File: src/rtl/variable_pkg.sv
// Scene constants and state type shared by the cat-vs-dog movers.
// FENCE_*  : fence rectangle (x span and top edge), inclusive bounds
// GROUND_Y : ground line; a projectile at or below it has landed
// HMAX     : rightmost visible column
// throw_state_t : projectile sequencer states
package variable_pkg;

  localparam logic signed [12:0] FENCE_X0 = 13'sd497;
  localparam logic signed [12:0] FENCE_X1 = 13'sd527;
  localparam logic signed [12:0] FENCE_Y0 = 13'sd384;
  localparam logic signed [12:0] GROUND_Y = 13'sd668;
  localparam logic signed [12:0] HMAX     = 13'sd1023;

  typedef enum logic [1:0] {
    IDLE   = 2'd0,
    FLIGHT = 2'd1,
    IMPACT = 2'd2
  } throw_state_t;

endpackage

File: src/rtl/frame_tick.sv
// Rising-edge detector on vblnk; produces a one-clock frame tick.
// clk_i   : system clock
// rst_i   : asynchronous active-high reset
// vblnk_i : vertical blank from the timing chain
// tick_o  : high for one clock after vblnk rises
module frame_tick (
  input  logic clk_i,
  input  logic rst_i,
  input  logic vblnk_i,
  output logic tick_o
);

  logic vblnk_q;

  always_ff @(posedge clk_i or posedge rst_i) begin
    if (rst_i) vblnk_q <= 1'b0;
    else       vblnk_q <= vblnk_i;
  end

  assign tick_o = vblnk_i & ~vblnk_q;

endmodule

File: src/rtl/throw_ctl.sv
// Turn-based projectile sequencer for the cat-vs-dog scene.
// Launches on fire, moves the projectile once per frame with gravity,
// detects fence / ground / screen-edge contact, holds the result for
// IMPACT_FRAMES frames and then hands the turn to the other player.
// clk60MHz     : system clock
// rst          : asynchronous active-high reset (aborts any shot)
// vblnk        : vertical blank; rising edge = frame tick
// fire, power  : launch request and strength 0..15
// turn         : 0 cat to play, 1 dog to play
// busy         : shot in FLIGHT or IMPACT
// proj_visible : projectile drawn (FLIGHT only)
// proj_x/y     : projectile position, never negative
// hit_fence    : last shot struck the fence
// hit_target   : last shot landed on the opponent
module throw_ctl
  import variable_pkg::*;
#(
  parameter int CAT_X         = 264,
  parameter int DOG_X         = 760,
  parameter int LAUNCH_Y      = 600,
  parameter int GRAVITY       = 1,
  parameter int TARGET_W      = 64,
  parameter int IMPACT_FRAMES = 30
) (
  input  logic        clk60MHz,
  input  logic        rst,
  input  logic        vblnk,
  input  logic        fire,
  input  logic [3:0]  power,
  output logic        turn,
  output logic        busy,
  output logic        proj_visible,
  output logic [11:0] proj_x,
  output logic [11:0] proj_y,
  output logic        hit_fence,
  output logic        hit_target
);

  localparam logic signed [12:0] CAT13 = 13'(CAT_X);
  localparam logic signed [12:0] DOG13 = 13'(DOG_X);
  localparam logic signed [12:0] LY13  = 13'(LAUNCH_Y);
  localparam logic signed [12:0] G13   = 13'(GRAVITY);
  localparam logic signed [12:0] TW13  = 13'(TARGET_W);
  localparam logic [4:0]         CNT_LAST = 5'(IMPACT_FRAMES - 1);

  logic tick;

  frame_tick u_frame_tick (
    .clk_i   (clk60MHz),
    .rst_i   (rst),
    .vblnk_i (vblnk),
    .tick_o  (tick)
  );

  throw_state_t      state_q;
  logic              turn_q, busy_q, vis_q, hf_q, ht_q;
  logic signed [12:0] x_q, y_q, vx_q, vy_q;
  logic [4:0]        cnt_q;

  // Launch values derived from the current turn and power.
  logic [3:0]         mag;
  logic [4:0]         spd;
  logic signed [12:0] mag_s, vx0, vy0, launch_x, opp_x;
  assign mag      = 4'd4 + {1'b0, power[3:1]};
  assign spd      = 5'd8 + {1'b0, power};
  assign mag_s    = $signed({9'd0, mag});
  assign vx0      = turn_q ? -mag_s : mag_s;
  assign vy0      = -$signed({8'd0, spd});
  assign launch_x = turn_q ? DOG13 : CAT13;
  assign opp_x    = turn_q ? CAT13 : DOG13;

  // Candidate position for this frame; collisions are judged on it.
  logic signed [12:0] nx_d, ny_d, dx, adx;
  logic               fence_c, ground_c, off_c, on_target;
  assign nx_d      = x_q + vx_q;
  assign ny_d      = y_q + vy_q;
  assign dx        = nx_d - opp_x;
  assign adx       = dx[12] ? -dx : dx;
  assign on_target = adx <= TW13;
  assign fence_c   = (nx_d >= FENCE_X0) && (nx_d <= FENCE_X1) && (ny_d >= FENCE_Y0);
  assign ground_c  = ny_d >= GROUND_Y;
  assign off_c     = (nx_d < 13'sd0) || (nx_d > HMAX);

  always_ff @(posedge clk60MHz or posedge rst) begin
    if (rst) begin
      state_q <= IDLE;
      turn_q  <= 1'b0;
      busy_q  <= 1'b0;
      vis_q   <= 1'b0;
      hf_q    <= 1'b0;
      ht_q    <= 1'b0;
      x_q     <= CAT13;
      y_q     <= LY13;
      vx_q    <= '0;
      vy_q    <= '0;
      cnt_q   <= '0;
    end else begin
      case (state_q)
        IDLE: begin
          // x_q/y_q already sit at the launch point of the current turn.
          if (fire) begin
            x_q     <= launch_x;
            y_q     <= LY13;
            vx_q    <= vx0;
            vy_q    <= vy0;
            hf_q    <= 1'b0;
            ht_q    <= 1'b0;
            busy_q  <= 1'b1;
            vis_q   <= 1'b1;
            state_q <= FLIGHT;
          end
        end
        FLIGHT: begin
          if (tick) begin
            vy_q <= vy_q + G13;
            x_q  <= nx_d;
            y_q  <= ny_d;
            if (fence_c) begin
              hf_q    <= 1'b1;
              vis_q   <= 1'b0;
              cnt_q   <= '0;
              state_q <= IMPACT;
            end else if (ground_c) begin
              y_q     <= GROUND_Y;
              ht_q    <= on_target;
              vis_q   <= 1'b0;
              cnt_q   <= '0;
              state_q <= IMPACT;
            end else if (off_c) begin
              x_q     <= nx_d[12] ? 13'sd0 : HMAX;
              vis_q   <= 1'b0;
              cnt_q   <= '0;
              state_q <= IMPACT;
            end
          end
        end
        IMPACT: begin
          if (tick) begin
            if (cnt_q == CNT_LAST) begin
              cnt_q   <= '0;
              turn_q  <= ~turn_q;
              busy_q  <= 1'b0;
              // Park at the incoming player's launch point.
              x_q     <= turn_q ? CAT13 : DOG13;
              y_q     <= LY13;
              state_q <= IDLE;
            end else begin
              cnt_q <= cnt_q + 5'd1;
            end
          end
        end
        default: state_q <= IDLE;
      endcase
    end
  end

  assign turn         = turn_q;
  assign busy         = busy_q;
  assign proj_visible = vis_q;
  assign hit_fence    = hf_q;
  assign hit_target   = ht_q;
  // Saturate at zero so the port never shows a wrapped negative.
  assign proj_x       = x_q[12] ? 12'd0 : x_q[11:0];
  assign proj_y       = y_q[12] ? 12'd0 : y_q[11:0];

endmodule

File: config.mk
export PLATFORM = asap7
export DESIGN_NAME = throw_ctl
export DESIGN_NICKNAME = d
export VERILOG_FILES = /design/src/rtl/variable_pkg.sv /design/src/rtl/frame_tick.sv /design/src/rtl/throw_ctl.sv
export SDC_FILE = /design/constraint.sdc
export NUM_CORES = 1
export LEC_CHECK = 0
export ABC_AREA = 1
export CAP_MARGIN = 30
export CORE_ASPECT_RATIO = 2
export CORE_MARGIN = 1
export CORE_UTILIZATION = 58
export CORNER = TC
export CTS_CLUSTER_DIAMETER = 30
export DETAILED_ROUTE_END_ITERATION = 8
export DONT_BUFFER_PORTS = 1
export HOLD_SLACK_MARGIN = 3.0
export PLACE_DENSITY = 0.88
export SETUP_SLACK_MARGIN = 15.0
export SYNTH_ARGS = -nofsm -noshare
export SYNTH_HDL_FRONTEND = slang
export SYNTH_SLANG_ARGS = --single-unit
File: constraint.sdc
# times in ps, capacitances in fF
create_clock -name clk60MHz -period 470 [get_ports clk60MHz]
set_input_delay 47 -clock clk60MHz [delete_from_list [all_inputs] [get_ports clk60MHz]]
set_output_delay 47 -clock clk60MHz [all_outputs]
set_load 3 [all_outputs]
Word-level counts from Yosys, hierarchy flattened
Index checks and enable logic that the tools add are counted.
{"block": "op_classes", "n_addsub": 10, "magnitude_cmp": 7, "n_eq_ne": 11, "muxes": 57, "bitwise_logic": 3, "reduce_logical": 18}
{"operator": "$mux 13", "count": 17}
{"operator": "$pmux 13 s3", "count": 2}
{"operator": "$mux 10", "count": 3}
{"operator": "$mux 5", "count": 6}
{"operator": "$add 13x13->13", "count": 2}
{"operator": "$ge 13x10->1 const B", "count": 2}
{"operator": "$pmux 13 s2", "count": 1}
{"operator": "$mux 12", "count": 2}
{"operator": "$reduce_and 4->1", "count": 4}
{"operator": "$reduce_and 5->1", "count": 3}
{"operator": "$mux 2", "count": 7}
{"operator": "$ne 2x2->1 const B", "count": 7}
{"operator": "$add 13x2->13 const B", "count": 1}
{"operator": "$ge 13x11->1 const B", "count": 1}
{"operator": "$gt 13x11->1 const B", "count": 1}
{"operator": "$le 13x11->1 const B", "count": 1}
{"operator": "$le 13x8->1 const B", "count": 1}
{"operator": "$lt 13x1->1 const B", "count": 1}
{"operator": "$mux 1", "count": 13}
{"operator": "$neg 13->13", "count": 1}
{"operator": "$neg 4->13", "count": 1}
{"operator": "$neg 5->13", "count": 1}
{"operator": "$sub 13x13->13", "count": 1}
{"operator": "$pmux 5 s2", "count": 1}
{"operator": "other kinds (18)", "count": 26}
{"block": "word_totals", "ff_bits": 65, "in_bits": 8}

Depth between registers and ports, before layout
Gate-level depths: netlist (run 1).
{"block": "logic_depth", "depth_word": 9, "mapped_depth": 20, "depth_no_buf": 20}

Hierarchy
From an unflattened synthesis (run 1), not the netlist that was laid out.
{"block": "hier_totals", "cells_unflattened": 660, "hier_area_um2": 80.409}
{"module": "throw_ctl", "instances": 1, "cells_each": 656, "area_per_inst_um2": 79.796, "seq_area_each_um2": 21.228}
{"module": "frame_tick", "instances": 1, "cells_each": 4, "area_per_inst_um2": 0.612, "seq_area_each_um2": 0.379}

Worst setup path after synthesis (run 1)
No wires, ideal clock.
{"block": "synth_timing", "path_type": "reg2reg", "from": "register vy_q[0]", "to": "register x_q[5]", "setup_ps": 27.6, "t_arrival_ps": 477.7, "t_required_ps": 442.4, "setup_slack_ps": -35.4, "stages_incl_launch_ff": 20, "n_path_buf": 1, "synth_period_minus_slack_ps": 505.4, "path_cell_list": "DFFASRHQNx1 > BUFx2 > NOR2x1 > FAx1 > INVx1 > FAx1 > INVx1 > NAND3x1 > AOI21x1 > NOR2x1 > OAI21x1 > XNOR2x2 > NAND3x1 > NAND2x1 > INVx1 > NOR2x1 > INVx1 > AND2x2 > OAI21x1 > AOI22x1"}
{"block": "synth_via", "elab_chain_len": 6, "elab_cells_between_ends": 8, "classes_between": "add/sub (1); order compare (2); mux (4); reduce/logical (1)"}
{"item": "start: declaration", "line_no": "throw_ctl.sv:57", "source": "logic signed [12:0] x_q, y_q, vx_q, vy_q;"}
{"item": "start signal: assignment", "line_no": "throw_ctl.sv:105", "source": "vy_q <= vy0;"}
{"item": "start signal: assignment", "line_no": "throw_ctl.sv:115", "source": "vy_q <= vy_q + G13;"}
{"item": "$add 13x13->13 *", "line_no": "throw_ctl.sv:76", "source": "assign ny_d = y_q + vy_q;"}
{"item": "$ge 13x11->1 / $ge 13x10->1 (equally long branches)", "line_no": "throw_ctl.sv:81, throw_ctl.sv:80"}
{"item": "$mux 13 / $logic_and 1x1->1 (equally long branches)", "line_no": "throw_ctl.sv:123, throw_ctl.sv:80"}
{"item": "$mux 13 *", "line_no": "throw_ctl.sv:118", "source": "if (fence_c) begin"}
{"item": "$mux 13 *", "line_no": "throw_ctl.sv:114", "source": "if (tick) begin"}
{"item": "$pmux 13 s3 *", "line_no": "throw_ctl.sv:98", "source": "case (state_q)"}
{"item": "end signal: assignment", "line_no": "throw_ctl.sv:102", "source": "x_q <= launch_x;"}
{"item": "end signal: assignment", "line_no": "throw_ctl.sv:116", "source": "x_q <= nx_d;"}
{"item": "end signal: assignment", "line_no": "throw_ctl.sv:130", "source": "x_q <= nx_d[12] ? 13'sd0 : HMAX;"}
{"item": "end: declaration", "line_no": "throw_ctl.sv:57"}
Mark *: on every way between the ends. The rest lies on a longest branch, timed or not. The select of a mux whose other input is x is not followed.
A chain may end at the register's enable or synchronous reset.

Worst setup path in the final report (run 1)
{"block": "layout_timing", "from": "register vy_q[0]", "to": "register x_q[0]"}
Same word-level chain as after synthesis.

==> metrics, run 1 <==
status=finished, violations left; Async S/R FF share, synth=100.0%; Yosys warning total=1; failing checks=negative setup slack; drc violations=0; slowest stage delay, CP=68 ps; Worst path slowest cell=DFFASRHQNx1; Core ar.=approximately 140 um^2; clk_skew=4.011 ps; layout cell share with drive strength beyond 1=31.17%; period utilization=101.8%; crit-path cells=NOR2x1 > FAx1 > INVx1 > BUFx3 > OAI21x1 > OAI21x1 > AOI21x1 > OAI21x1 > NAND2x1 > AOI21x1 > XNOR2x2 > NAND3x1 > NAND2x2 > BUFx6f > NAND2x2 > INVx2 > OR3x1 > OAI22x1; hold path depth=3; DP Wirelength=1.285 mm; Port Buf Inserts=0; first-pass GRT wire length=~2.7 mm; die area=196.2 um^2; initial core utilization=between 50% and 60%; Hold Crit Class=in2reg; Synth Flop Type=DFFASRHQNx1; later-pin clock latency in the skew report=62 ps; Synth cell types=39; Critical Path Sink Type=register; Tmin final=478.7 ps; vias in the first global route=5705; Setup WS post-layout=-8.687 ps; final-report setup violation count=19; commonest non-fill, non-tap cell in the layout=NOR2x1; largest net degree at the start of global routing=38; Routed Wire Length=about 1.6 mm; Final Max Tran Viols=0; Fmax achieved=2.089 GHz; maximum fanout along the worst path=4; die width=about 10 um; Hold Slack=between 9 and 10 ps; mean routed wirelength per cell=1.755 um; Setup Crit Path Kind=reg2reg; gr usage total=10.30%; I/O Pins=37; CTS tree=done; clk buf depth=2; Post-Syn Instances=669; most used cell, CP=OAI21x1; RSZ-0062 raised after global routing=true; DR pass1 iterations=3; std cell rows=62; Max-Cap Viols=0; Diodes inserted=0; Routed Antenna Nets=0; via count=6130; First DRT Iteration DRCs=76; Sink Count=57; Final Wtd Congestion=0.5982; fillers=610; Final Hold Viols=0; Mapped Area=82.17 um^2; Slew @ Worst Pin=181.3 ps; Layout area overhead=18.52%; Worst R2R Path Depth=18; Die Y=18.83 um; CTS root buf=BUFx4; Crit path arrival time=516 ps; TritonCTS Buffers=9; flip-flop and latch count after synthesis=between 50 and 60; Avg Cell Area, Syn=0.1228 um^2; CP Launch Type=register; DR vias/cell=6.528; grt ovf=0; H-tree depth=3; Seq/Total Area, Yosys=between 20% and 30%; number of buffers and inverters on the critical path=4; pre-CTS WS=-13.95 ps; Post-layout nets=821; max_slew headroom=43.33%; most frequent cells in the layout=NOR2x1, INVx1, BUFx3; CP delay by family, top=simple AND/OR/NAND/NOR gates; CTS clk-pin slew, worst paths=19 ps; critical path depth=18; Crit path required time=approximately 510 ps
## layout make-up
class	instances	area (um^2)	area share, %
Inverter	105	4.913	5.045
Multi-Input combinational cell	488	54.66	56.12
Tie cell	57	2.493	2.560
Clock buffer	15	1.793	1.841
Sequential cell	57	21.61	22.19
Timing Repair Buffer	92	8.238	8.458
Clock inverter	1	0.07290	0.07485
Tap cell	124	3.616	3.713
## routing by layer
layer	track usage, %	up-vias	wire length (um)
M3	22.89	400	914
M7	0	-	0
M4	2.907	26	185
M2	22.26	3337	527
M6	0	0	0
M5	1.598	0	20
M1	-	2367	-
## synth_stat cells (2+ instances only)
| library cell | number | area, um^2 |
|---|---|---|
| AND2x2 | 20 | 1.750 |
| AND3x1 | 16 | 1.400 |
| AO21x1 | 37 | 3.237 |
| AO32x1 | 4 | 0.4666 |
| AOI211x1 | 4 | 0.6998 |
| AOI21x1 | 40 | 4.666 |
| AOI22x1 | 14 | 2.041 |
| BUFx2 | 10 | 0.7290 |
| BUFx3 | 4 | 0.3499 |
| BUFx6f | 2 | 0.2916 |
| DFFASRHQNx1 | 57 | 21.61 |
| FAx1 | 3 | 0.6124 |
| INVx1 | 98 | 4.287 |
| INVx2 | 5 | 0.2916 |
| INVx3 | 2 | 0.1458 |
| NAND2x1 | 66 | 5.774 |
| NAND2x2 | 10 | 1.458 |
| NAND3x1 | 7 | 1.123 |
| NOR2x1 | 105 | 9.185 |
| NOR2x2 | 4 | 0.5832 |
| NOR3x1 | 2 | 0.3208 |
| OA211x2 | 2 | 0.2333 |
| OA21x2 | 15 | 1.531 |
| OA22x2 | 3 | 0.4374 |
| OAI21x1 | 56 | 6.532 |
| OAI22x1 | 10 | 1.458 |
| OR2x2 | 2 | 0.1750 |
| OR3x1 | 6 | 0.5249 |
| XNOR2x2 | 13 | 2.085 |
| XOR2x2 | 43 | 6.896 |
## cells by family (layout without fill, tap and decap cells)
family / Yosys count / count (layout) / share of synthesized area (%)
xor gates and xnor gates: 56 / 56 / 10.93
other: 1 / 57 / 0.05323
DFF: 57 / 57 / 26.30
and+or+nand+nor: 243 / 244 / 28.03
AOI/OAI and AO/OA: 185 / 185 / 25.92
adders and majority gates: 3 / 3 / 0.7452
buffers and inverters: 124 / 213 / 8.020
## sequential cells by signal, summed over array words and instances, names as in the netlist
register              count
busy                      1
u_frame_tick.vblnk_q      1
turn                      1
hit_target                1
proj_visible              1
hit_fence                 1
vy_q                     13
vx_q                      5
y_q                      13
x_q                      13
state_q                   2
cnt_q                     5
## worst reg2reg max path, delay by kind of cell, from the launching register on
family,cells,stage delay [ps]
xor gates and xnor gates,1,45
DFF,1,68
adders and majority gates,1,24
buffers and inverters,4,80
and+or+nand+nor,6,127
AOI/OAI and AO/OA,6,111
## timing repair
action,in CTS,in global routing
hold endpoints to repair,5,2
hold buffers,5,2
cloned,1,0
setup endpoints to repair,31,33
setup buffers,20,10
resized for setup,10,10
pin swaps,47,25
## path summary, 6_finish.rpt
kind	start	endpoint	slack, ps
min	power[0]	vy_q[0]	9
max reg2reg	vy_q[0]	x_q[0]	-9
max in group asynchronous	rst	x_q[4]	336
max	vy_q[0]	x_q[0]	-9
min in group asynchronous	rst	vy_q[7]	22
min reg2reg	cnt_q[2]	cnt_q[2]	66
## per-stage QoR
stage	utilization, %	instance area, um^2	setup TNS [ps]	instances
2_1_floorplan	-	84.70	-455.4	725
3_3_place_gp	65.18	91.33	-59.11	885
3_5_place_dp	65.18	91.33	-108.1	885
4_1_cts	68.45	95.91	-12.09	927
5_1_grt	69.51	97.39	-451.8	939
6_report	69.51	97.39	-44.41	939
Power of run 1 is left out: the tool's default activity adds up to more than one toggle a clock period on the data nets, which glitch-free logic cannot reach.
==> inputs of run 2 (changes only) <==
Settings changed: CORE_UTILIZATION 58 to 30, PLACE_DENSITY 0.88 to 0.57, RECOVER_POWER set to 100.
==> metrics, run 2 (same netlist as run 1, synthesis figures left out) <==
Max-Cap Viols=0 (unchanged); number of buffers and inverters on the critical path=5 (+1); Setup Crit Path Kind=reg2reg; Die Y=25.40 um (+35%); DR vias/cell=5.862 (-10%); max_slew headroom=-21.42% (-65 points); hold path depth=2 (-1); first-pass GRT wire length=3.085 mm (+16%); H-tree depth=3 (unchanged); Worst path slowest cell=DFFASRHQNx1; Sink Count=57 (unchanged); Final Hold Viols=0 (unchanged); critical path depth=18 (unchanged); clk buf depth=2 (unchanged); final core utilization=38.16% (-31 points); Routed M4 length=99 um (-46%); clk_skew=2.635 ps (-1.376 ps); layout cell share with drive strength beyond 1=34.38% (+3.2 points); die area=348.1 um^2 (+77%); CTS root buf=BUFx8; initial core utilization=30.34% (-28 points); Port Buf Inserts=0 (unchanged); std cell rows=86 (+39%); CTS tree=done; crit-path cells=NOR2x1 > FAx1 > INVx1 > FAx1 > BUFx3 > XOR2x2 > INVx1 > OR3x1 > AOI21x1 > OAI21x1 > NAND3x1 > NAND2x1 > INVx1 > NOR2x1 > INVx2 > AND2x2 > OAI21x1 > AOI22x1; RSZ-0062 raised after global routing=true; Crit path arrival time=508 ps (-8 ps); vias in the first global route=5954 (+4.4%); Setup WS post-layout=-7.661 ps (+1.026 ps); TritonCTS Buffers=9 (unchanged); register area=21.61 um^2 (unchanged); slowest stage delay, CP=61 ps (-7 ps); Layout area overhead=25.76%; Core ar.=270.8 um^2 (+93%); Crit path required time=500 ps (-7 ps); DP Wirelength=1.683 mm (+31%); largest net degree at the start of global routing=42 (+11%); drc violations=0 (unchanged); Final Max Tran Viols=42 (+42); hold path start=power[3]; Regs by FF count=vy_q (13), x_q (13), y_q (13); Tmin final=477.7 ps (-1.026 ps); CP delay by family, top=simple AND/OR/NAND/NOR gates; Routed Antenna Nets=0 (unchanged); most used cell, CP=INVx1; status=finished, violations left; M2 WL=536 um (+1.7%); Fmax achieved=2.094 GHz (+0.21%); period utilization=101.6% (-0.22 points); failing checks=max-slew violations, negative setup slack; CP Launch Type=register; grt ovf=0 (unchanged); Hold Crit Class=in2reg; First DRT Iteration DRCs=96 (+26%); Post-layout nets=869 (+5.8%); Critical Path Source=y_q[0]; area of the multi-input gates=54.62 um^2 (about the same); most frequent cells in the layout=BUFx3, NOR2x1, INVx1; DR pass1 iterations=4 (+1); Worst R2R Path Depth=18 (unchanged); gr usage total=7.244% (-3.1 points); die width=13.70 um (+32%); CTS clk-pin slew, worst paths=14 ps (-5 ps); later-pin clock latency in the skew report=53 ps (-9 ps); final-report setup violation count=7 (-12); reg2reg start=y_q[0]; commonest non-fill, non-tap cell in the layout=BUFx3; fillers=1456 (+140%); Diodes inserted=0 (unchanged); mean routed wirelength per cell=1.928 um (+9.9%); via count=6055 (-1.2%); WL M3=1.309 mm (+43%); Final Wtd Congestion=0.5701 (-4.7%); maximum fanout along the worst path=6 (+2); Critical Path Sink Type=register; Slew @ Worst Pin=388.5 ps (+207.2 ps); I/O Pins=37 (unchanged); Routed Wire Length=1.992 mm (+21%)
[run 2: changes by cell type in the layout (fill, tap and decap cells not counted), moves of 3 or more]
cell | previous run | this run
BUFx3 | 80 | 126
BUFx4 | 9 | 0
BUFx8 | 3 | 11
INVx2 | 18 | 13
BUFx6f | 5 | 8
INVx1 | 85 | 90
[run 2: worst register-to-register path: stages, from the launching register on]
cell	delay, ps
DFFASRHQNx1	61
NOR2x1	20
FAx1	32
INVx1	23
FAx1	41
BUFx3	30
XOR2x2	22
INVx1	12
OR3x1	33
AOI21x1	15
OAI21x1	13
NAND3x1	19
NAND2x1	21
INVx1	19
NOR2x1	21
INVx2	20
AND2x2	25
OAI21x1	11
AOI22x1	18
[run 2: through the flow]
stage | setup TNS [ps] | setup slack, ps | instances | hold WS, ps | area [um^2]
after detailed placement | -119.2 | -21.14 | 992 | 36.75 | 98.07
after global placement | -81.60 | -19.18 | 992 | 36.75 | 98.07
after CTS | -45.91 | -7.257 | 1021 | 6.153 | 102.1
final | -19.47 | -7.661 | 1033 | 8.881 | 103.3
after floorplan | -455.4 | -27.07 | 725 | 36.62 | 84.70
after global routing | -464.2 | -24.33 | 1033 | 5.806 | 103.3
[run 2: repair_timing]
action	in CTS	in global routing
endpoints found under the setup margin	33	34
hold buffers	4	0
endpoints found under the hold margin	3	0
cloned	2	0
resized for setup	16	7
setup buffers	9	13
pin swaps	40	54
[run 2: final timing paths]
path | end | slack (ps)
max | x_q[5] | -8
max in group asynchronous | hit_target | 234
min | vx_q[3] | 9
max reg2reg | x_q[5] | -8
min reg2reg | cnt_q[2] | 64
min in group asynchronous | cnt_q[4] | 79
[run 2: area by class of cell]
cell class,instances,area share [%]
multi-input cells,488,52.85
flip-flops and latches,57,20.91
well taps,172,4.853
clock buffers,14,2.074
inverters,105,4.684
repair buffers,140,12.22
tie cells,57,2.413
[run 2: per-layer routing]
layer	vias up	global-route usage, %	share of wire [%]
M3	154	20.03	66
M6	0	0	0
M7	-	0	0
M4	35	1.674	5.0
M5	0	1.772	2.3
M2	3405	10.62	27
M1	2461	-	-
Power of run 2 is left out for the same reason.
